File: config.mk
export PLATFORM = ihp-sg13g2
export DESIGN_NAME = saturn_bus_sequencer_flat
export DESIGN_NICKNAME = d
export VERILOG_FILES = /design/src/rtl/saturn_bus_pkg.sv /design/src/rtl/saturn_bus_sequencer_if.sv /design/src/rtl/saturn_bus_prog_fifo.sv /design/src/rtl/saturn_bus_sequencer.sv /design/src/flat_wrapper.sv
export SDC_FILE = /design/constraint.sdc
export NUM_CORES = 1
export LEC_CHECK = 0
export BUFFER_PORTS_ARGS = -buffer_cell sg13g2_buf_2
export CORE_AREA = 18 18 267 270
export CTS_CLUSTER_DIAMETER = 30
export DETAILED_ROUTE_END_ITERATION = 6
export DIE_AREA = 0 0 285 288
export GPL_ROUTABILITY_DRIVEN = 0
export SLEW_MARGIN = 20
export SYNTH_ARGS = -nofsm -noshare
export SYNTH_HDL_FRONTEND = slang
export SYNTH_HIERARCHICAL = 1
export SYNTH_SLANG_ARGS = --single-unit
File: constraint.sdc
create_clock -name i_clk -period 2.51 [get_ports i_clk]
set_input_delay 0.3765 -clock i_clk [delete_from_list [all_inputs] [get_ports i_clk]]
set_output_delay 0.3765 -clock i_clk [all_outputs]
set_load 0.02 [all_outputs]
File: src/rtl/saturn_bus_pkg.sv
// Shared types and constants for the Saturn nibble-bus sequencer.
// Phase encodings, sequencer states and the program-entry layout.
package saturn_bus_pkg;

    localparam logic [3:0] PH_1 = 4'b0001;
    localparam logic [3:0] PH_2 = 4'b0010;
    localparam logic [3:0] PH_3 = 4'b0100;
    localparam logic [3:0] PH_4 = 4'b1000;

    // Widest nibble the entry type can carry; narrower buses zero-extend.
    localparam int MAX_DATA_W = 8;

    typedef enum logic [1:0] {
        IDLE,
        SEND,
        READ
    } seq_state_t;

    typedef struct packed {
        logic                  is_cmd;
        logic [MAX_DATA_W-1:0] data;
    } prog_entry_t;

    function automatic logic is_onehot4(input logic [3:0] p);
        return (p != 4'b0) && ((p & (p - 4'd1)) == 4'b0);
    endfunction

endpackage

File: src/rtl/saturn_bus_sequencer_if.sv
// Host/bus side signal bundle of the Saturn bus sequencer.
// master = sequencer side, slave = host/bus side.
interface saturn_bus_sequencer_if #(
    parameter int DATA_W     = 4,
    parameter int CNT_W      = 5,
    parameter int PROG_DEPTH = 32
);
    localparam int LVL_W = $clog2(PROG_DEPTH) + 1;

    logic              i_clk_en;
    logic              i_hold;
    logic [3:0]        i_phases;
    logic              i_prog_valid;
    logic              i_prog_is_cmd;
    logic [DATA_W-1:0] i_prog_data;
    logic              o_prog_ready;
    logic              i_read_req;
    logic [CNT_W-1:0]  i_read_count;
    logic              o_bus_clk_en;
    logic              o_bus_is_data;
    logic [DATA_W-1:0] o_bus_nibble_out;
    logic [DATA_W-1:0] i_bus_nibble_in;
    logic              o_read_valid;
    logic [DATA_W-1:0] o_read_data;
    logic              o_busy;
    logic              o_error;
    logic [LVL_W-1:0]  o_level;

    modport master (
        input  i_clk_en, i_hold, i_phases,
        input  i_prog_valid, i_prog_is_cmd,
        input  i_prog_data,
        output o_prog_ready,
        input  i_read_req, i_read_count,
        output o_bus_clk_en, o_bus_is_data,
        output o_bus_nibble_out,
        input  i_bus_nibble_in,
        output o_read_valid, o_read_data,
        output o_busy, o_error, o_level
    );

    modport slave (
        output i_clk_en, i_hold, i_phases,
        output i_prog_valid, i_prog_is_cmd,
        output i_prog_data,
        input  o_prog_ready,
        output i_read_req, i_read_count,
        input  o_bus_clk_en, o_bus_is_data,
        input  o_bus_nibble_out,
        output i_bus_nibble_in,
        input  o_read_valid, o_read_data,
        input  o_busy, o_error, o_level
    );

endinterface

File: src/rtl/saturn_bus_prog_fifo.sv
// Program FIFO for the bus sequencer: power-of-two depth,
// wrapping pointers and an exact occupancy count.
module saturn_bus_prog_fifo #(
    parameter int DEPTH = 32,
    parameter int WIDTH = 5,
    localparam int AW = $clog2(DEPTH),
    localparam int LW = AW + 1
) (
    input  logic             i_clk,
    input  logic             i_reset,
    input  logic             i_push,
    input  logic [WIDTH-1:0] i_wdata,
    input  logic             i_pop,
    output logic [WIDTH-1:0] o_rdata,
    output logic [LW-1:0]    o_level,
    output logic             o_full,
    output logic             o_empty
);

    logic [WIDTH-1:0] r_mem [DEPTH];
    logic [AW-1:0]    r_wptr;
    logic [AW-1:0]    r_rptr;
    logic [LW-1:0]    r_level;
    logic             w_do_push;
    logic             w_do_pop;

    assign o_full    = (r_level == LW'(DEPTH));
    assign o_empty   = (r_level == '0);
    assign w_do_push = i_push && !o_full;
    assign w_do_pop  = i_pop && !o_empty;
    assign o_rdata   = r_mem[r_rptr];
    assign o_level   = r_level;

    always_ff @(posedge i_clk) begin
        if (w_do_push) begin
            r_mem[r_wptr] <= i_wdata;
        end
    end

    always_ff @(posedge i_clk) begin
        if (i_reset) begin
            r_wptr  <= '0;
            r_rptr  <= '0;
            r_level <= '0;
        end else begin
            if (w_do_push) begin
                r_wptr <= r_wptr + AW'(1);
            end
            if (w_do_pop) begin
                r_rptr <= r_rptr + AW'(1);
            end
            unique case ({w_do_push, w_do_pop})
                2'b10:   r_level <= r_level + LW'(1);
                2'b01:   r_level <= r_level - LW'(1);
                default: ;
            endcase
        end
    end

endmodule

File: src/rtl/saturn_bus_sequencer.sv
// Saturn nibble-bus sequencer: drains a program FIFO onto the bus
// in phase 0001 and runs read bursts when no writes are pending.
module saturn_bus_sequencer
    import saturn_bus_pkg::*;
#(
    parameter int DATA_W     = 4,
    parameter int PROG_DEPTH = 32,
    parameter int CNT_W      = 5
) (
    input  logic i_clk,
    input  logic i_reset,
    saturn_bus_sequencer_if.master io
);

    localparam int LW = $clog2(PROG_DEPTH) + 1;

    logic              w_push;
    logic              w_drop;
    logic              w_step;
    logic              w_pop;
    logic              w_empty;
    logic              w_full;
    logic              w_rem_zero;
    logic              w_rd_acc;
    logic              w_rd_rej;
    logic [LW-1:0]     w_level;
    logic [DATA_W:0]   w_wr_raw;
    logic [DATA_W:0]   w_hd_raw;
    prog_entry_t       w_wr_ent;
    prog_entry_t       w_hd_ent;

    seq_state_t        r_state;
    logic [CNT_W-1:0]  r_rem;
    logic              r_bus_clk_en;
    logic              r_bus_is_data;
    logic [DATA_W-1:0] r_nibble;
    logic              r_read_valid;
    logic [DATA_W-1:0] r_read_data;
    logic              r_error;
    logic              r_busy;

    // Pushes ignore i_hold; everything else waits for a step.
    assign w_push = io.i_clk_en && io.i_prog_valid && !w_full;
    assign w_drop = io.i_clk_en && io.i_prog_valid && w_full;
    assign w_step = io.i_clk_en && !io.i_hold
                 && is_onehot4(io.i_phases);
    assign w_pop  = w_step && (io.i_phases == PH_1) && !w_empty;

    assign w_rem_zero = (r_rem == '0);
    assign w_rd_acc = io.i_clk_en && !io.i_hold && io.i_read_req
                   && w_rem_zero && (io.i_read_count != '0);
    assign w_rd_rej = io.i_clk_en && !io.i_hold && io.i_read_req
                   && !w_rem_zero;

    always_comb begin
        w_wr_ent        = '0;
        w_wr_ent.is_cmd = io.i_prog_is_cmd;
        w_wr_ent.data   = MAX_DATA_W'(io.i_prog_data);
        w_wr_raw        = {w_wr_ent.is_cmd, DATA_W'(w_wr_ent.data)};
        w_hd_ent        = '0;
        w_hd_ent.is_cmd = w_hd_raw[DATA_W];
        w_hd_ent.data   = MAX_DATA_W'(w_hd_raw[DATA_W-1:0]);
    end

    saturn_bus_prog_fifo #(
        .DEPTH (PROG_DEPTH),
        .WIDTH (DATA_W + 1)
    ) u_fifo (
        .i_clk   (i_clk),
        .i_reset (i_reset),
        .i_push  (w_push),
        .i_wdata (w_wr_raw),
        .i_pop   (w_pop),
        .o_rdata (w_hd_raw),
        .o_level (w_level),
        .o_full  (w_full),
        .o_empty (w_empty)
    );

    always_ff @(posedge i_clk) begin
        if (i_reset) begin
            r_state       <= IDLE;
            r_rem         <= '0;
            r_bus_clk_en  <= 1'b0;
            r_bus_is_data <= 1'b0;
            r_nibble      <= '0;
            r_read_valid  <= 1'b0;
            r_read_data   <= '0;
            r_error       <= 1'b0;
            r_busy        <= 1'b1;
        end else begin
            r_read_valid <= 1'b0;
            if (w_step) begin
                unique case (io.i_phases)
                    PH_1: begin
                        if (!w_empty) begin
                            r_nibble      <= DATA_W'(w_hd_ent.data);
                            r_bus_is_data <= !w_hd_ent.is_cmd;
                            r_bus_clk_en  <= 1'b1;
                            r_state       <= SEND;
                        end else if (!w_rem_zero) begin
                            r_bus_is_data <= 1'b1;
                            r_bus_clk_en  <= 1'b1;
                            r_state       <= READ;
                        end else begin
                            r_state <= IDLE;
                        end
                    end
                    PH_2: begin
                        r_bus_clk_en <= 1'b0;
                        if (r_state == READ && !w_rem_zero) begin
                            r_read_data  <= io.i_bus_nibble_in;
                            r_read_valid <= 1'b1;
                            r_rem        <= r_rem - CNT_W'(1);
                        end
                    end
                    PH_3: begin
                        if (w_empty && w_rem_zero && !w_push) begin
                            r_busy  <= 1'b0;
                            r_state <= IDLE;
                        end
                    end
                    PH_4: ;
                    default: ;
                endcase
            end
            if (w_rd_acc) begin
                r_rem <= io.i_read_count;
            end
            if (w_drop || w_rd_rej) begin
                r_error <= 1'b1;
            end
            // New work re-arms busy even if this clock's 0100 cleared it.
            if (w_push || w_rd_acc) begin
                r_busy <= 1'b1;
            end
        end
    end

    assign io.o_prog_ready     = !w_full;
    assign io.o_level          = w_level;
    assign io.o_bus_clk_en     = r_bus_clk_en;
    assign io.o_bus_is_data    = r_bus_is_data;
    assign io.o_bus_nibble_out = r_nibble;
    assign io.o_read_valid     = r_read_valid;
    assign io.o_read_data      = r_read_data;
    assign io.o_busy           = r_busy;
    assign io.o_error          = r_error;

endmodule
File: src/flat_wrapper.sv
// flat-port wrapper written by rule: the top's interface ports become plain ports
module saturn_bus_sequencer_flat import saturn_bus_pkg::*;
#(
    parameter int DATA_W     = 4,
    parameter int PROG_DEPTH = 32,
    parameter int CNT_W      = 5
)
  (i_clk, i_reset, io_i_clk_en, io_i_hold, io_i_phases, io_i_prog_valid, io_i_prog_is_cmd, io_i_prog_data, io_o_prog_ready, io_i_read_req, io_i_read_count, io_o_bus_clk_en, io_o_bus_is_data, io_o_bus_nibble_out, io_i_bus_nibble_in, io_o_read_valid, io_o_read_data, io_o_busy, io_o_error, io_o_level);
  saturn_bus_sequencer_if #(.DATA_W(DATA_W), .CNT_W(CNT_W), .PROG_DEPTH(PROG_DEPTH)) io_i ();
  input  logic i_clk;
  input  logic i_reset;
  input wire logic [$bits(io_i.i_clk_en)-1:0] io_i_clk_en;
  input wire logic [$bits(io_i.i_hold)-1:0] io_i_hold;
  input wire logic [$bits(io_i.i_phases)-1:0] io_i_phases;
  input wire logic [$bits(io_i.i_prog_valid)-1:0] io_i_prog_valid;
  input wire logic [$bits(io_i.i_prog_is_cmd)-1:0] io_i_prog_is_cmd;
  input wire logic [$bits(io_i.i_prog_data)-1:0] io_i_prog_data;
  output wire logic [$bits(io_i.o_prog_ready)-1:0] io_o_prog_ready;
  input wire logic [$bits(io_i.i_read_req)-1:0] io_i_read_req;
  input wire logic [$bits(io_i.i_read_count)-1:0] io_i_read_count;
  output wire logic [$bits(io_i.o_bus_clk_en)-1:0] io_o_bus_clk_en;
  output wire logic [$bits(io_i.o_bus_is_data)-1:0] io_o_bus_is_data;
  output wire logic [$bits(io_i.o_bus_nibble_out)-1:0] io_o_bus_nibble_out;
  input wire logic [$bits(io_i.i_bus_nibble_in)-1:0] io_i_bus_nibble_in;
  output wire logic [$bits(io_i.o_read_valid)-1:0] io_o_read_valid;
  output wire logic [$bits(io_i.o_read_data)-1:0] io_o_read_data;
  output wire logic [$bits(io_i.o_busy)-1:0] io_o_busy;
  output wire logic [$bits(io_i.o_error)-1:0] io_o_error;
  output wire logic [$bits(io_i.o_level)-1:0] io_o_level;
  assign io_i.i_clk_en = io_i_clk_en;
  assign io_i.i_hold = io_i_hold;
  assign io_i.i_phases = io_i_phases;
  assign io_i.i_prog_valid = io_i_prog_valid;
  assign io_i.i_prog_is_cmd = io_i_prog_is_cmd;
  assign io_i.i_prog_data = io_i_prog_data;
  assign io_o_prog_ready = io_i.o_prog_ready;
  assign io_i.i_read_req = io_i_read_req;
  assign io_i.i_read_count = io_i_read_count;
  assign io_o_bus_clk_en = io_i.o_bus_clk_en;
  assign io_o_bus_is_data = io_i.o_bus_is_data;
  assign io_o_bus_nibble_out = io_i.o_bus_nibble_out;
  assign io_i.i_bus_nibble_in = io_i_bus_nibble_in;
  assign io_o_read_valid = io_i.o_read_valid;
  assign io_o_read_data = io_i.o_read_data;
  assign io_o_busy = io_i.o_busy;
  assign io_o_error = io_i.o_error;
  assign io_o_level = io_i.o_level;
  saturn_bus_sequencer #(.DATA_W(DATA_W), .PROG_DEPTH(PROG_DEPTH), .CNT_W(CNT_W)) u_core (.i_clk(i_clk), .i_reset(i_reset), .io(io_i));
endmodule
==> impl_results.md, run 1 <==
* Total die area at ~82,000 um^2
* Number of global-route vias before repair at approximately 7,100
* Reg power frac at 0.400
* Number of setup buffers added after CTS at 0
* Initial antenna violation count at 0
* Clock root buffer: buf_8
* Fin nets at between 1,000 and 1,500
* DR vias/cell at 5.62
* Status: finished, violations left
* Die Ht at 288 um
* Violated checks: fanout limit
* Sequential area share after synthesis at 0.554
* H-tree levels at 4
* Final TNS setup at 0 ns
* Required @ worst endpoint at roughly 2.8 ns
* Ys flop type: dfrbpq_1
* # Taps at 0
* Internal at 9.48 mW
* WL final at 31,700 um
* First-pass GRT wire length at roughly 50,000 um
* CTS resizes at 0
* DR DRC count at 0
* R2r startpoint: u_core/u_fifo/o_level[2]
* CTS Sinks at approximately 200
* Final Hold Viols at 0
* Setup violators final at 0
* Largest net degree at the start of global routing at 17
* WL per Instance at about 27 um
* P per Cell Area at slightly below 500 nW/um^2
* Share of layout cells above drive strength 1 at 0.157
* Rows at 66
* Overall routing resource usage at 0.0511
* Clock slew at reported path FFs at 0.02 ns
* Crit start category: flip-flop
* Die W at between 200 and 300 um
* Gate Count Post-Synth at 815
* Psw at 1.77 mW
* Cell count of the worst reg-to-reg path at 10
* Clock skew at 0.00707 ns
* Min Tclk post-route at approximately 2.1 ns
* Post-route cell area at 23,400 um^2
* Clock network power share at 0.574
* Reg-to-reg setup timing slack at 0.45 ns
* Post-route antenna net violation count at 0
* Area contributors post-synth: dfrbpq_1, mux2_1, mux4_1, o21ai_1, nand2b_1
* ANT cells at 0
* Hold crit path type: in2reg
* Fill cells at 3,701
* I/O Pins at 44
* Switching share of total power at 0.158
* Multi-input gate area in the final layout at approximately 7200 um^2
* Yosys top cell area share at 0.554
* Critical path arrival at about 2.3 ns
* Post-synth top area cell: dfrbpq_1
* Least-Margin Pin Slew at around 0.80 ns
* Top-count cell post-synth: dfrbpq_1
* Hold Crit Start: i_reset
* Mean Syn Cell Area at ~22 um^2
* Clk Latency, worst-skew pair at ~0.4 ns
* Worst hold slack at approximately 0.16 ns
* Setup CP Type: reg2reg
* DR iter-0 viols at about 290
* Hold EP: u_core/io.o_bus_clk_en
* Ys Warns at 5
* Pins over their fanout limit at 1
* Placed inst area at approximately 19,000 um^2
* Max-slew violation count at 0
* Synth-to-Final Area Change at 31.9%
* Initial Util at 0.287
* Seq cells post-synth at 201
* CP Max Fanout at 8
* Core area at roughly 62,000 um^2
* CP Capture Type: flip-flop
* Final HPWL DP at around 23,000 um
* Fin crit share at 0.821
* RSZ-0062 raised after global routing: false
* Fmax at about 490 MHz
* FF/Latch Area at 9850 um^2
* CTS tree: built
* Max VDD drop at about 5.5 mV
* Unique masters post-synth at 38
* Slew headroom at 0.681
* Hold Crit Depth at 2
* Number of I/O port buffers at 43
* Post-Syn Area at between 15,000 and 20,000 um^2
* Leak Pwr at about 2600 nW
* Logic pwr share at 0.026
* DR vias at roughly 6,500
* TritonCTS buffer count at 77
* Clock Path Buffers at 3
* Post-CTS Hold Fix Bufs at 0
* Post-synth top cells: dfrbpq_1, mux2_1, buf_1
* RR Endpoint: u_core/u_fifo/r_mem[15][2]
* Gr ovfl total at 0
* DR pass1 iterations at 4
* Maxcap violations at 0
## routing by layer
metal / track usage / vias to the layer above / part of all wire / wire length [um]
Metal3: 0.0835 / 62 / 0.45 / 14100
Metal4: 0.000361 / 0 / 0.012 / 390
Metal5: 0 / - / 0 / 0
Metal1: - / 3530 / - / -
Metal2: 0.124 / 2951 / 0.54 / 17100
## power groups by stage
| stage | clock (mW) | sequential (mW) | combinational (mW) |
|---|---|---|---|
| finish | 6.46 | 4.50 | 0.298 |
| floorplan | 0 | 4.52 | 0.219 |
| global placement | 0 | 4.53 | 0.288 |
| detailed placement | 0 | 4.53 | 0.289 |
| global route | 6.67 | 4.51 | 0.328 |
| CTS | 6.50 | 4.50 | 0.293 |
## cell type report
type                       instances  area share
clock inverter                    30     0.00820
clock buffer                      88       0.163
multi-input combinational        531       0.309
tie                              201      0.0622
timing repair buffer              98      0.0341
sequential                       201       0.420
inverter                          16     0.00395
## worst max-delay path, cell delays in order, from the launching register on
cell	delay (ns)
dfrbpq_1	0.25
nor4_2	0.11
nand3b_1	0.09
inv_4	0.05
inv_1	0.05
nand3_1	0.13
inv_1	0.20
nand2_1	0.15
nor2_1	0.25
nand3_1	0.43
mux2_1	0.22
## flip-flops by register name (all words and copies together), names as in the netlist, named ones only
signal	cells
u_core/io.o_busy	1
u_core/r_rem	5
u_core/u_fifo/r_mem	160
u_core/r_state	2
u_core/u_fifo/r_wptr	5
u_core/io.o_bus_is_data	1
u_core/u_fifo/o_level	6
u_core/io.o_bus_clk_en	1
u_core/io.o_read_data	4
u_core/io.o_error	1
u_core/io.o_read_valid	1
u_core/io.o_bus_nibble_out	4
u_core/u_fifo/r_rptr	5
## cells by family after synthesis
group | after synthesis | share of synthesized area
XOR/XNOR | 12 | 0.00980
other | 2 | 0.000817
AO/OA/AOI/OAI | 95 | 0.0513
buffers and inverters | 81 | 0.0381
multiplexers | 200 | 0.227
AND/OR/NAND/NOR | 224 | 0.119
flip-flops | 201 | 0.554
## how the worst max path moves through the flow
stage,start,endpoint,slack [ns],cells after the start
final,u_core/u_fifo/o_level[2],u_core/u_fifo/r_mem[15][2],0.45,10
after detailed placement,u_core/u_fifo/o_level[2],u_core/u_fifo/r_mem[15][2],0.48,10
after CTS,u_core/u_fifo/o_level[2],u_core/u_fifo/r_mem[15][2],0.45,10
after floorplan,u_core/u_fifo/o_level[2],u_core/u_fifo/r_mem[11][0],0.72,12
after global placement,u_core/u_fifo/o_level[2],u_core/u_fifo/r_mem[15][1],0.53,10
after global routing,u_core/u_fifo/o_level[2],u_core/u_fifo/r_mem[15][2],0.23,10
## cell usage in the layout (no fill, tap or decap), drive strengths merged, types with 5 or more instances in the layout
cell / count
inv: 46
nand2: 37
nor2b: 16
a22oi: 18
mux2: 180
a21oi: 24
nand4: 15
o21ai: 49
xor2: 7
xnor2: 5
nand3: 24
buf: 186
tiehi: 201
nand2b: 45
and2: 13
dfrbpq: 201
nor4: 6
nor2: 45
nor3: 11
mux4: 20
## stage by stage
| step | worst slack, ns | power (mW) | instances | utilization |
|---|---|---|---|---|
| global route | 0.226 | 11.5 | 1165 | 0.378 |
| global placement | 0.534 | 4.81 | 1047 | 0.313 |
| floorplan | 0.718 | 4.74 | 1014 | - |
| detailed placement | 0.476 | 4.82 | 1047 | 0.313 |
| CTS | 0.453 | 11.3 | 1165 | 0.378 |
| finish | 0.449 | 11.3 | 1165 | 0.378 |
(Power assumes the default switching activity.)
==> run 2: changes to the inputs <==
==> constraint.sdc (replaced) <==
create_clock -name i_clk -period 1.9 [get_ports i_clk]
set_input_delay 0.285 -clock i_clk [delete_from_list [all_inputs] [get_ports i_clk]]
set_output_delay 0.285 -clock i_clk [all_outputs]
set_load 0.02 [all_outputs]
==> impl_results.md, run 2 (synthesis results as in run 1) <==
* Status: finished, violations left
* Violated checks: fanout limit
* Initial Util at 0.287 (unchanged)
* P per Cell Area at 634 nW/um^2 (+32%)
* Switching share of total power at 0.159 (+0.00125)
* Clock Path Buffers at 3 (unchanged)
* Crit start category: flip-flop
* Die Ht at 288 um (unchanged)
* RSZ-0062 raised after global routing: false
* Logic pwr share at 0.027 (about the same)
* WL per Instance at 27.6 um (+1.6%)
* Clock network power share at 0.578 (+0.004)
* Total die area at 82,100 um^2 (unchanged)
* Pins over their fanout limit at 1 (unchanged)
* Placed cell count at 1,064 (+1.6%)
* Clk Latency, worst-skew pair at 0.39 ns (about the same)
* Min Tclk post-route at 1.77 ns (-0.291 ns)
* Largest register FFs at 160 (unchanged)
* Slew headroom at 0.848 (+0.166)
* Hold Crit Depth at 2 (unchanged)
* Clock skew at 0.00641 ns (-0.000653 ns)
* Clock slew at reported path FFs at 0.02 ns (about the same)
* Number of I/O port buffers at 43 (unchanged)
* DR DRC count at 0 (unchanged)
* Rows at 66 (unchanged)
* Max VDD drop at 7.08 mV (+29%)
* Largest Register: u_core/u_fifo/r_mem
* Final TNS setup at 0 ns (unchanged)
* CP top delay family: simple AND/OR/NAND/NOR gates
* H-tree levels at 4 (unchanged)
* Fmax at 565 MHz (+16%)
* Core area at 62,000 um^2 (unchanged)
* Fill cells at 3,694 (-0.19%)
* Reg-to-reg setup timing slack at 0.13 ns (-0.32 ns)
* WL final at 32,600 um (+3.1%)
* Max-slew violation count at 0 (unchanged)
* Final Hold Viols at 0 (unchanged)
* Largest net degree at the start of global routing at 17 (unchanged)
* Post-route antenna net violation count at 0 (unchanged)
* Max incr delay on CP at 0.23 ns (-0.20 ns)
* Hold EP: u_core/io.o_bus_clk_en
* Most frequent cell on the critical path: inv_1
* CTS tree: built
* Critical path arrival at 2.04 ns (-0.28 ns)
* Number of global-route vias before repair at 7,072 (-0.58%)
* WP depth at 11 (+1)
* Setup violators final at 0 (unchanged)
* CP Max Fanout at 6 (-2)
* Cell count of the worst reg-to-reg path at 11 (+1)
* Leak Pwr at 2590 nW (-0.50%)
* Hold Crit Start: i_reset
* CTS Sinks at 201 (unchanged)
* Maxcap violations at 0 (unchanged)
* Fin crit share at 0.932 (+0.111)
* Gr ovfl total at 0 (unchanged)
* ANT cells at 0 (unchanged)
* CP Capture Type: flip-flop
* Internal at 12.6 mW (+33%)
* Final HPWL DP at 24,400 um (+4.7%)
* Initial antenna violation count at 0 (unchanged)
* Final Non-Filler Cells at 1,182 (+1.5%)
* Synth-to-Final Area Change at 33.4%
* RR Endpoint: u_core/u_fifo/r_mem[2][0]
* Hold crit path type: in2reg
* First-pass GRT wire length at 50,000 um (+2.1%)
* DR vias at 6,632 (+1.4%)
* DR vias/cell at 5.61 (about the same)
* I/O Pins at 44 (unchanged)
* Clock root buffer: buf_8
* Critical path cell sequence: nor4_2 > nand3b_1 > inv_4 > inv_1 > nand3_1 > inv_1 > nand2b_1 > or3_1 > inv_1 > and2_1 > mux2_1
* # Taps at 0 (unchanged)
* DR iter-0 viols at 267 (-7.3%)
* Setup CP Type: reg2reg
* R2r startpoint: u_core/u_fifo/o_level[3]
* Reg power frac at 0.395 (-0.005)
* Buf/Inv on CP at 4 (+1)
* Number of setup buffers added after CTS at 0 (unchanged)
* Psw at 2.39 mW (+35%)
* Most frequent cells in the layout: dfrbpq_1, tiehi, mux2_1
* Share of layout cells above drive strength 1 at 0.174 (+0.0172)
* Least-Margin Pin Slew at 0.382 ns (-0.417 ns)
* Required @ worst endpoint at 2.17 ns (-0.60 ns)
* Die W at 285 um (unchanged)
* Fin nets at 1,167 (+1.5%)
* DR pass1 iterations at 4 (unchanged)
* TritonCTS buffer count at 77 (unchanged)
* CP max-delay cell: dfrbpq_1
* Overall routing resource usage at 0.0525 (+0.00135)
## run 2: cell types whose count changed in the layout (fill, tap and decap cells not counted), moves of 5 or more
cell    change
buf_1      +10
inv_1       -9
buf_8       +5
inv_2       +5
nor2_1      -5
nor2_2      +5
## run 2: per-stage QoR
stage               area, um^2   util  setup WS (ns)  hold slack, ns  power [mW]
global placement         19600  0.316          0.137           0.280        6.37
global route             23700  0.382        0.00295          0.0223        15.4
floorplan                19200      -          0.108           0.267        6.26
finish                   23700  0.382          0.129          0.0488        15.0
detailed placement       19600  0.316          0.117           0.295        6.38
CTS                      23700  0.382          0.114          0.0321        15.1
## run 2: cell type report
type	instances	area, um^2	share of cell area
Inverter	16	92.5	0.00390
Clock inverter	27	191	0.00803
Tie cell	201	1460	0.0615
Multi-Input combinational cell	531	7270	0.306
Clock buffer	91	3890	0.164
Sequential cell	201	9850	0.415
Timing Repair Buffer	115	971	0.0409
## run 2: power groups by stage
stage	clock network [mW]	logic, mW	registers, mW
2_1_floorplan	0	0.289	5.97
3_3_place_gp	0	0.388	5.98
3_5_place_dp	0	0.393	5.98
4_1_cts	8.74	0.397	5.95
5_1_grt	8.96	0.447	5.95
6_report	8.69	0.402	5.94
## run 2: worst max-delay path by stage
| stage | slack, ns | endpoint | start |
|---|---|---|---|
| final | 0.13 | u_core/u_fifo/r_mem[2][0] | u_core/u_fifo/o_level[3] |
| after global routing | 0.003 | u_core/u_fifo/r_mem[2][0] | u_core/u_fifo/o_level[3] |
| after CTS | 0.11 | u_core/u_fifo/r_mem[27][4] | u_core/u_fifo/o_level[3] |
| after detailed placement | 0.12 | u_core/u_fifo/r_mem[27][4] | u_core/u_fifo/o_level[3] |
| after global placement | 0.14 | u_core/u_fifo/r_mem[11][0] | u_core/u_fifo/o_level[3] |
| after floorplan | 0.11 | u_core/u_fifo/r_mem[11][0] | u_core/u_fifo/o_level[2] |
## run 2: what timing repair did
item | CTS | global route
gates resized for setup | 0 | 7
endpoints found under the setup margin | 0 | 30
hold buffers | 0 | 0
## run 2: per-layer routing
metal   vias up  routed length, um  part of all wire  GRT usage
Metal1     3570                  -                 -          -
Metal2     2985              18000              0.55      0.129
Metal5        -                  0                 0          0
Metal4        0                346             0.011          0
Metal3       77              14300              0.44     0.0849
## run 2: worst reg2reg max path: cells and delay by family, from the launching register on
kind,cells,stage delay [ns]
muxes,1,0.20
DFF,1,0.23
and+or+nand+nor,6,0.89
buffers and inverters,4,0.32
==> run 3: changes to the inputs <==
--- a/config.mk
+++ b/config.mk
@@ -5,11 +5,12 @@
 export SDC_FILE = /design/constraint.sdc
 export NUM_CORES = 1
 export LEC_CHECK = 0
+export ABC_AREA = 1
 export BUFFER_PORTS_ARGS = -buffer_cell sg13g2_buf_2
-export CORE_AREA = 18 18 267 270
+export CORE_AREA = 18 18 268 271
 export CTS_CLUSTER_DIAMETER = 30
 export DETAILED_ROUTE_END_ITERATION = 6
-export DIE_AREA = 0 0 285 288
+export DIE_AREA = 0 0 286 289
 export GPL_ROUTABILITY_DRIVEN = 0
 export SLEW_MARGIN = 20
 export SYNTH_ARGS = -nofsm -noshare
==> impl_results.md, run 3 <==
* Status: finished, final reports clean
* Pins over their fanout limit at 0 (-1)
* Clock Path Buffers at 3 (unchanged)
* Metal4 wire len at 1550 um (+350%)
* Post-CTS Hold Fix Bufs at 0 (unchanged)
* Final HPWL DP at 26,500 um (+8.6%)
* Rows at 66 (unchanged)
* Mean Syn Cell Area at 15.6 um^2 (-28%)
* First-pass GRT wire length at 56,400 um (+13%)
* Number of I/O port buffers at 43 (unchanged)
* Metal2 Use GR at 0.144 (+0.0146)
* Critical path arrival at 1.89 ns (-0.15 ns)
* Clock slew at reported path FFs at 0.02 ns (about the same)
* Final Hold Viols at 0 (unchanged)
* Commonest non-fill, non-tap cell in the layout: nand2_1
* Setup CP Type: reg2reg
* Number of global-route vias before repair at 8,606 (+22%)
* DR vias/cell at 5.58 (-0.48%)
* Setup violators final at 0 (unchanged)
* Core area at 62,300 um^2 (+0.39%)
* CTS tree: built
* RSZ-0062 raised after global routing: false
* Max VDD drop at 12.3 mV (+74%)
* Largest Register: u_core/u_fifo/r_mem
* Hold crit path type: in2reg
* Leak Pwr at 2560 nW (-1.0%)
* Internal at 11.5 mW (-9.1%)
* Synth-to-Final Area Change at 32.2%
* Final TNS setup at 0 ns (unchanged)
* Metal3 usage at 0.0876 (+0.00266)
* Area contributors post-synth: dfrbpq_1, o21ai_1, nand2_1, a21oi_1, a21o_1
* Psw at 2.29 mW (-4.1%)
* Maxcap violations at 0 (unchanged)
* Fill cells at 3,903 (+5.7%)
* ANT cells at 0 (unchanged)
* Clk Latency, worst-skew pair at 0.33 ns (-0.06 ns)
* Seq cells post-synth at 201 (unchanged)
* Clock skew at 0.00563 ns (-0.000783 ns)
* Clock network power share at 0.547 (-0.031)
* Die W at 286 um (+0.35%)
* Fmax at 594 MHz (+5.2%)
* DR vias at 8,705 (+31%)
* Required @ worst endpoint at 2.11 ns (-0.06 ns)
* Logic pwr share at 0.026 (about the same)
* Crit start category: flip-flop
* Initial antenna violation count at 0 (unchanged)
* Clock root buffer: buf_8
* Unique masters post-synth at 28 (-26%)
* Ys flop type: dfrbpq_1
* DR pass1 iterations at 5 (+1)
* Switching share of total power at 0.166 (+0.00722)
* Metal2 wire length at 19,400 um (+7.5%)
* Most Used Layer, Global Route: Metal2
* I/O Pins at 44 (unchanged)
* Post-Syn Area at 17,800 um^2 (+0.41%)
* Min Tclk post-route at 1.68 ns (-0.0871 ns)
* WL final at 36,100 um (+11%)
* Largest net degree at the start of global routing at 9 (-8)
* Gate Count Post-Synth at 1,144 (+40%)
* Least-Margin Pin Slew at 0.463 ns (+0.0807 ns)
* Max-slew violation count at 0 (unchanged)
* H-tree levels at 3 (-1)
* Total die area at 82,700 um^2 (+0.70%)
* Metal4 Track Usage GR at 0.00210 (+0.00210)
* Most frequent cells in the layout: nand2_1, o21ai_1, dfrbpq_1, tiehi, buf_1
* Yosys top cell area share at 0.552 (-0.00226)
* Largest register FFs at 160 (unchanged)
* Fin nets at 1,539 (+32%)
* Slew headroom at 0.815 (-0.0322)
* CP Max Fanout at 7 (+1)
* Fin crit share at 0.886 (-0.0459)
* Sequential area share after synthesis at 0.552 (-0.00226)
* DR iter-0 viols at 491 (+84%)
* Initial Util at 0.287 (about the same)
* CP Capture Type: flip-flop
* Top-count cell post-synth: nand2_1
* WL per Instance at 23.2 um (-16%)
* Reg power frac at 0.428 (+0.033)
* Ys Warns at 5 (unchanged)
* Die Ht at 289 um (+0.35%)
* Wire length on Metal3 at 15,200 um (+6.4%)
* Post-synth top cells: nand2_1, o21ai_1, dfrbpq_1
* P per Cell Area at 584 nW/um^2 (-7.8%)
* DR DRC count at 0 (unchanged)
* TritonCTS buffer count at 64 (-17%)
* Share of layout cells above drive strength 1 at 0.132 (-0.0421)
* CTS Sinks at 201 (unchanged)
* Overall routing resource usage at 0.0570 (+0.00450)
* # Taps at 0 (unchanged)
* Gr ovfl total at 0 (unchanged)
* Post-synth top area cell: dfrbpq_1
* Overall Power at 13.8 mW (-8.3%)
* Post-route antenna net violation count at 0 (unchanged)
[run 3: cell types whose count changed after synthesis, sizes merged, moves of 17 or more]
cell | before | now
o21ai | 49 | 228
buf | 65 | 82
mux2 | 180 | 0
inv | 16 | 85
mux4 | 20 | 0
a21oi | 24 | 123
nand2b | 45 | 14
nand2 | 37 | 253
a21o | 2 | 36
[run 3: timing repair]
action | 4_1_cts | 5_1_grt
endpoints found under the setup margin | 0 | 61
setup buffers | 0 | 0
gates resized for setup | 0 | 3
[run 3: final timing paths]
check	endpoint	slack [ns]	from	cells after the start
max	u_core/u_fifo/o_level[4]	0.22	u_core/u_fifo/o_level[2]	16
max reg2reg	u_core/u_fifo/o_level[4]	0.22	u_core/u_fifo/o_level[2]	16
min	u_core/r_rem[4]	0.12	i_reset	2
min reg2reg	u_core/u_fifo/r_mem[29][4]	0.29	u_core/u_fifo/r_mem[29][4]	2
[run 3: per-layer routing]
layer	vias up	part of all wire
Metal1	4576	-
Metal2	3896	0.54
Metal3	227	0.42
Metal4	6	0.043
Metal5	-	0.0010
[run 3: cell families after synthesis]
group | synth area share
AOI/OAI and AO/OA | 0.214
other | 0.000813
DFF | 0.552
and+or+nand+nor | 0.163
buffers and inverters | 0.0668
xor gates and xnor gates | 0.00325
[run 3: final cells by class]
| class | instances | area, um^2 | share of cell area |
|---|---|---|---|
| Sequential cell | 201 | 9850 | 0.417 |
| Multi-Input combinational cell | 774 | 6810 | 0.289 |
| Clock buffer | 81 | 3260 | 0.138 |
| Timing Repair Buffer | 188 | 1490 | 0.0630 |
| Tie cell | 201 | 1460 | 0.0618 |
| Inverter | 85 | 481 | 0.0204 |
| Clock inverter | 29 | 254 | 0.0108 |
[run 3: through the flow]
stage | setup slack, ns | util | hold slack [ns] | std cells | area [um^2]
after floorplan | 0.218 | - | 0.256 | 1343 | 19300
after global placement | 0.196 | 0.322 | 0.271 | 1449 | 20100
after detailed placement | 0.164 | 0.322 | 0.277 | 1449 | 20100
after CTS | 0.101 | 0.379 | 0.103 | 1559 | 23600
after global routing | 0.00417 | 0.379 | 0.0919 | 1559 | 23600
final | 0.217 | 0.379 | 0.120 | 1559 | 23600
[run 3: worst max-delay path, stage by stage, from the launching register on]
cell      delay, ns
dfrbpq_1       0.22
nor2_2         0.09
nand3_1        0.14
inv_1          0.09
nor3_2         0.07
nand2_2        0.05
buf_1          0.13
nand2_2        0.17
nor2_2         0.11
a21oi_2        0.06
nand2_2        0.05
nand2_2        0.07
nor2_2         0.08
nand2_2        0.06
nand2_2        0.04
nand2_1        0.05
nor2b_2        0.09
[run 3: power by group through the flow]
stage               clock (mW)  combinational (mW)  sequential (mW)
finish                    7.54               0.353             5.90
global route              7.79               0.401             5.90
CTS                       7.57               0.346             5.90
detailed placement           0               0.342             5.94
global placement             0               0.337             5.94
floorplan                    0               0.225             5.93
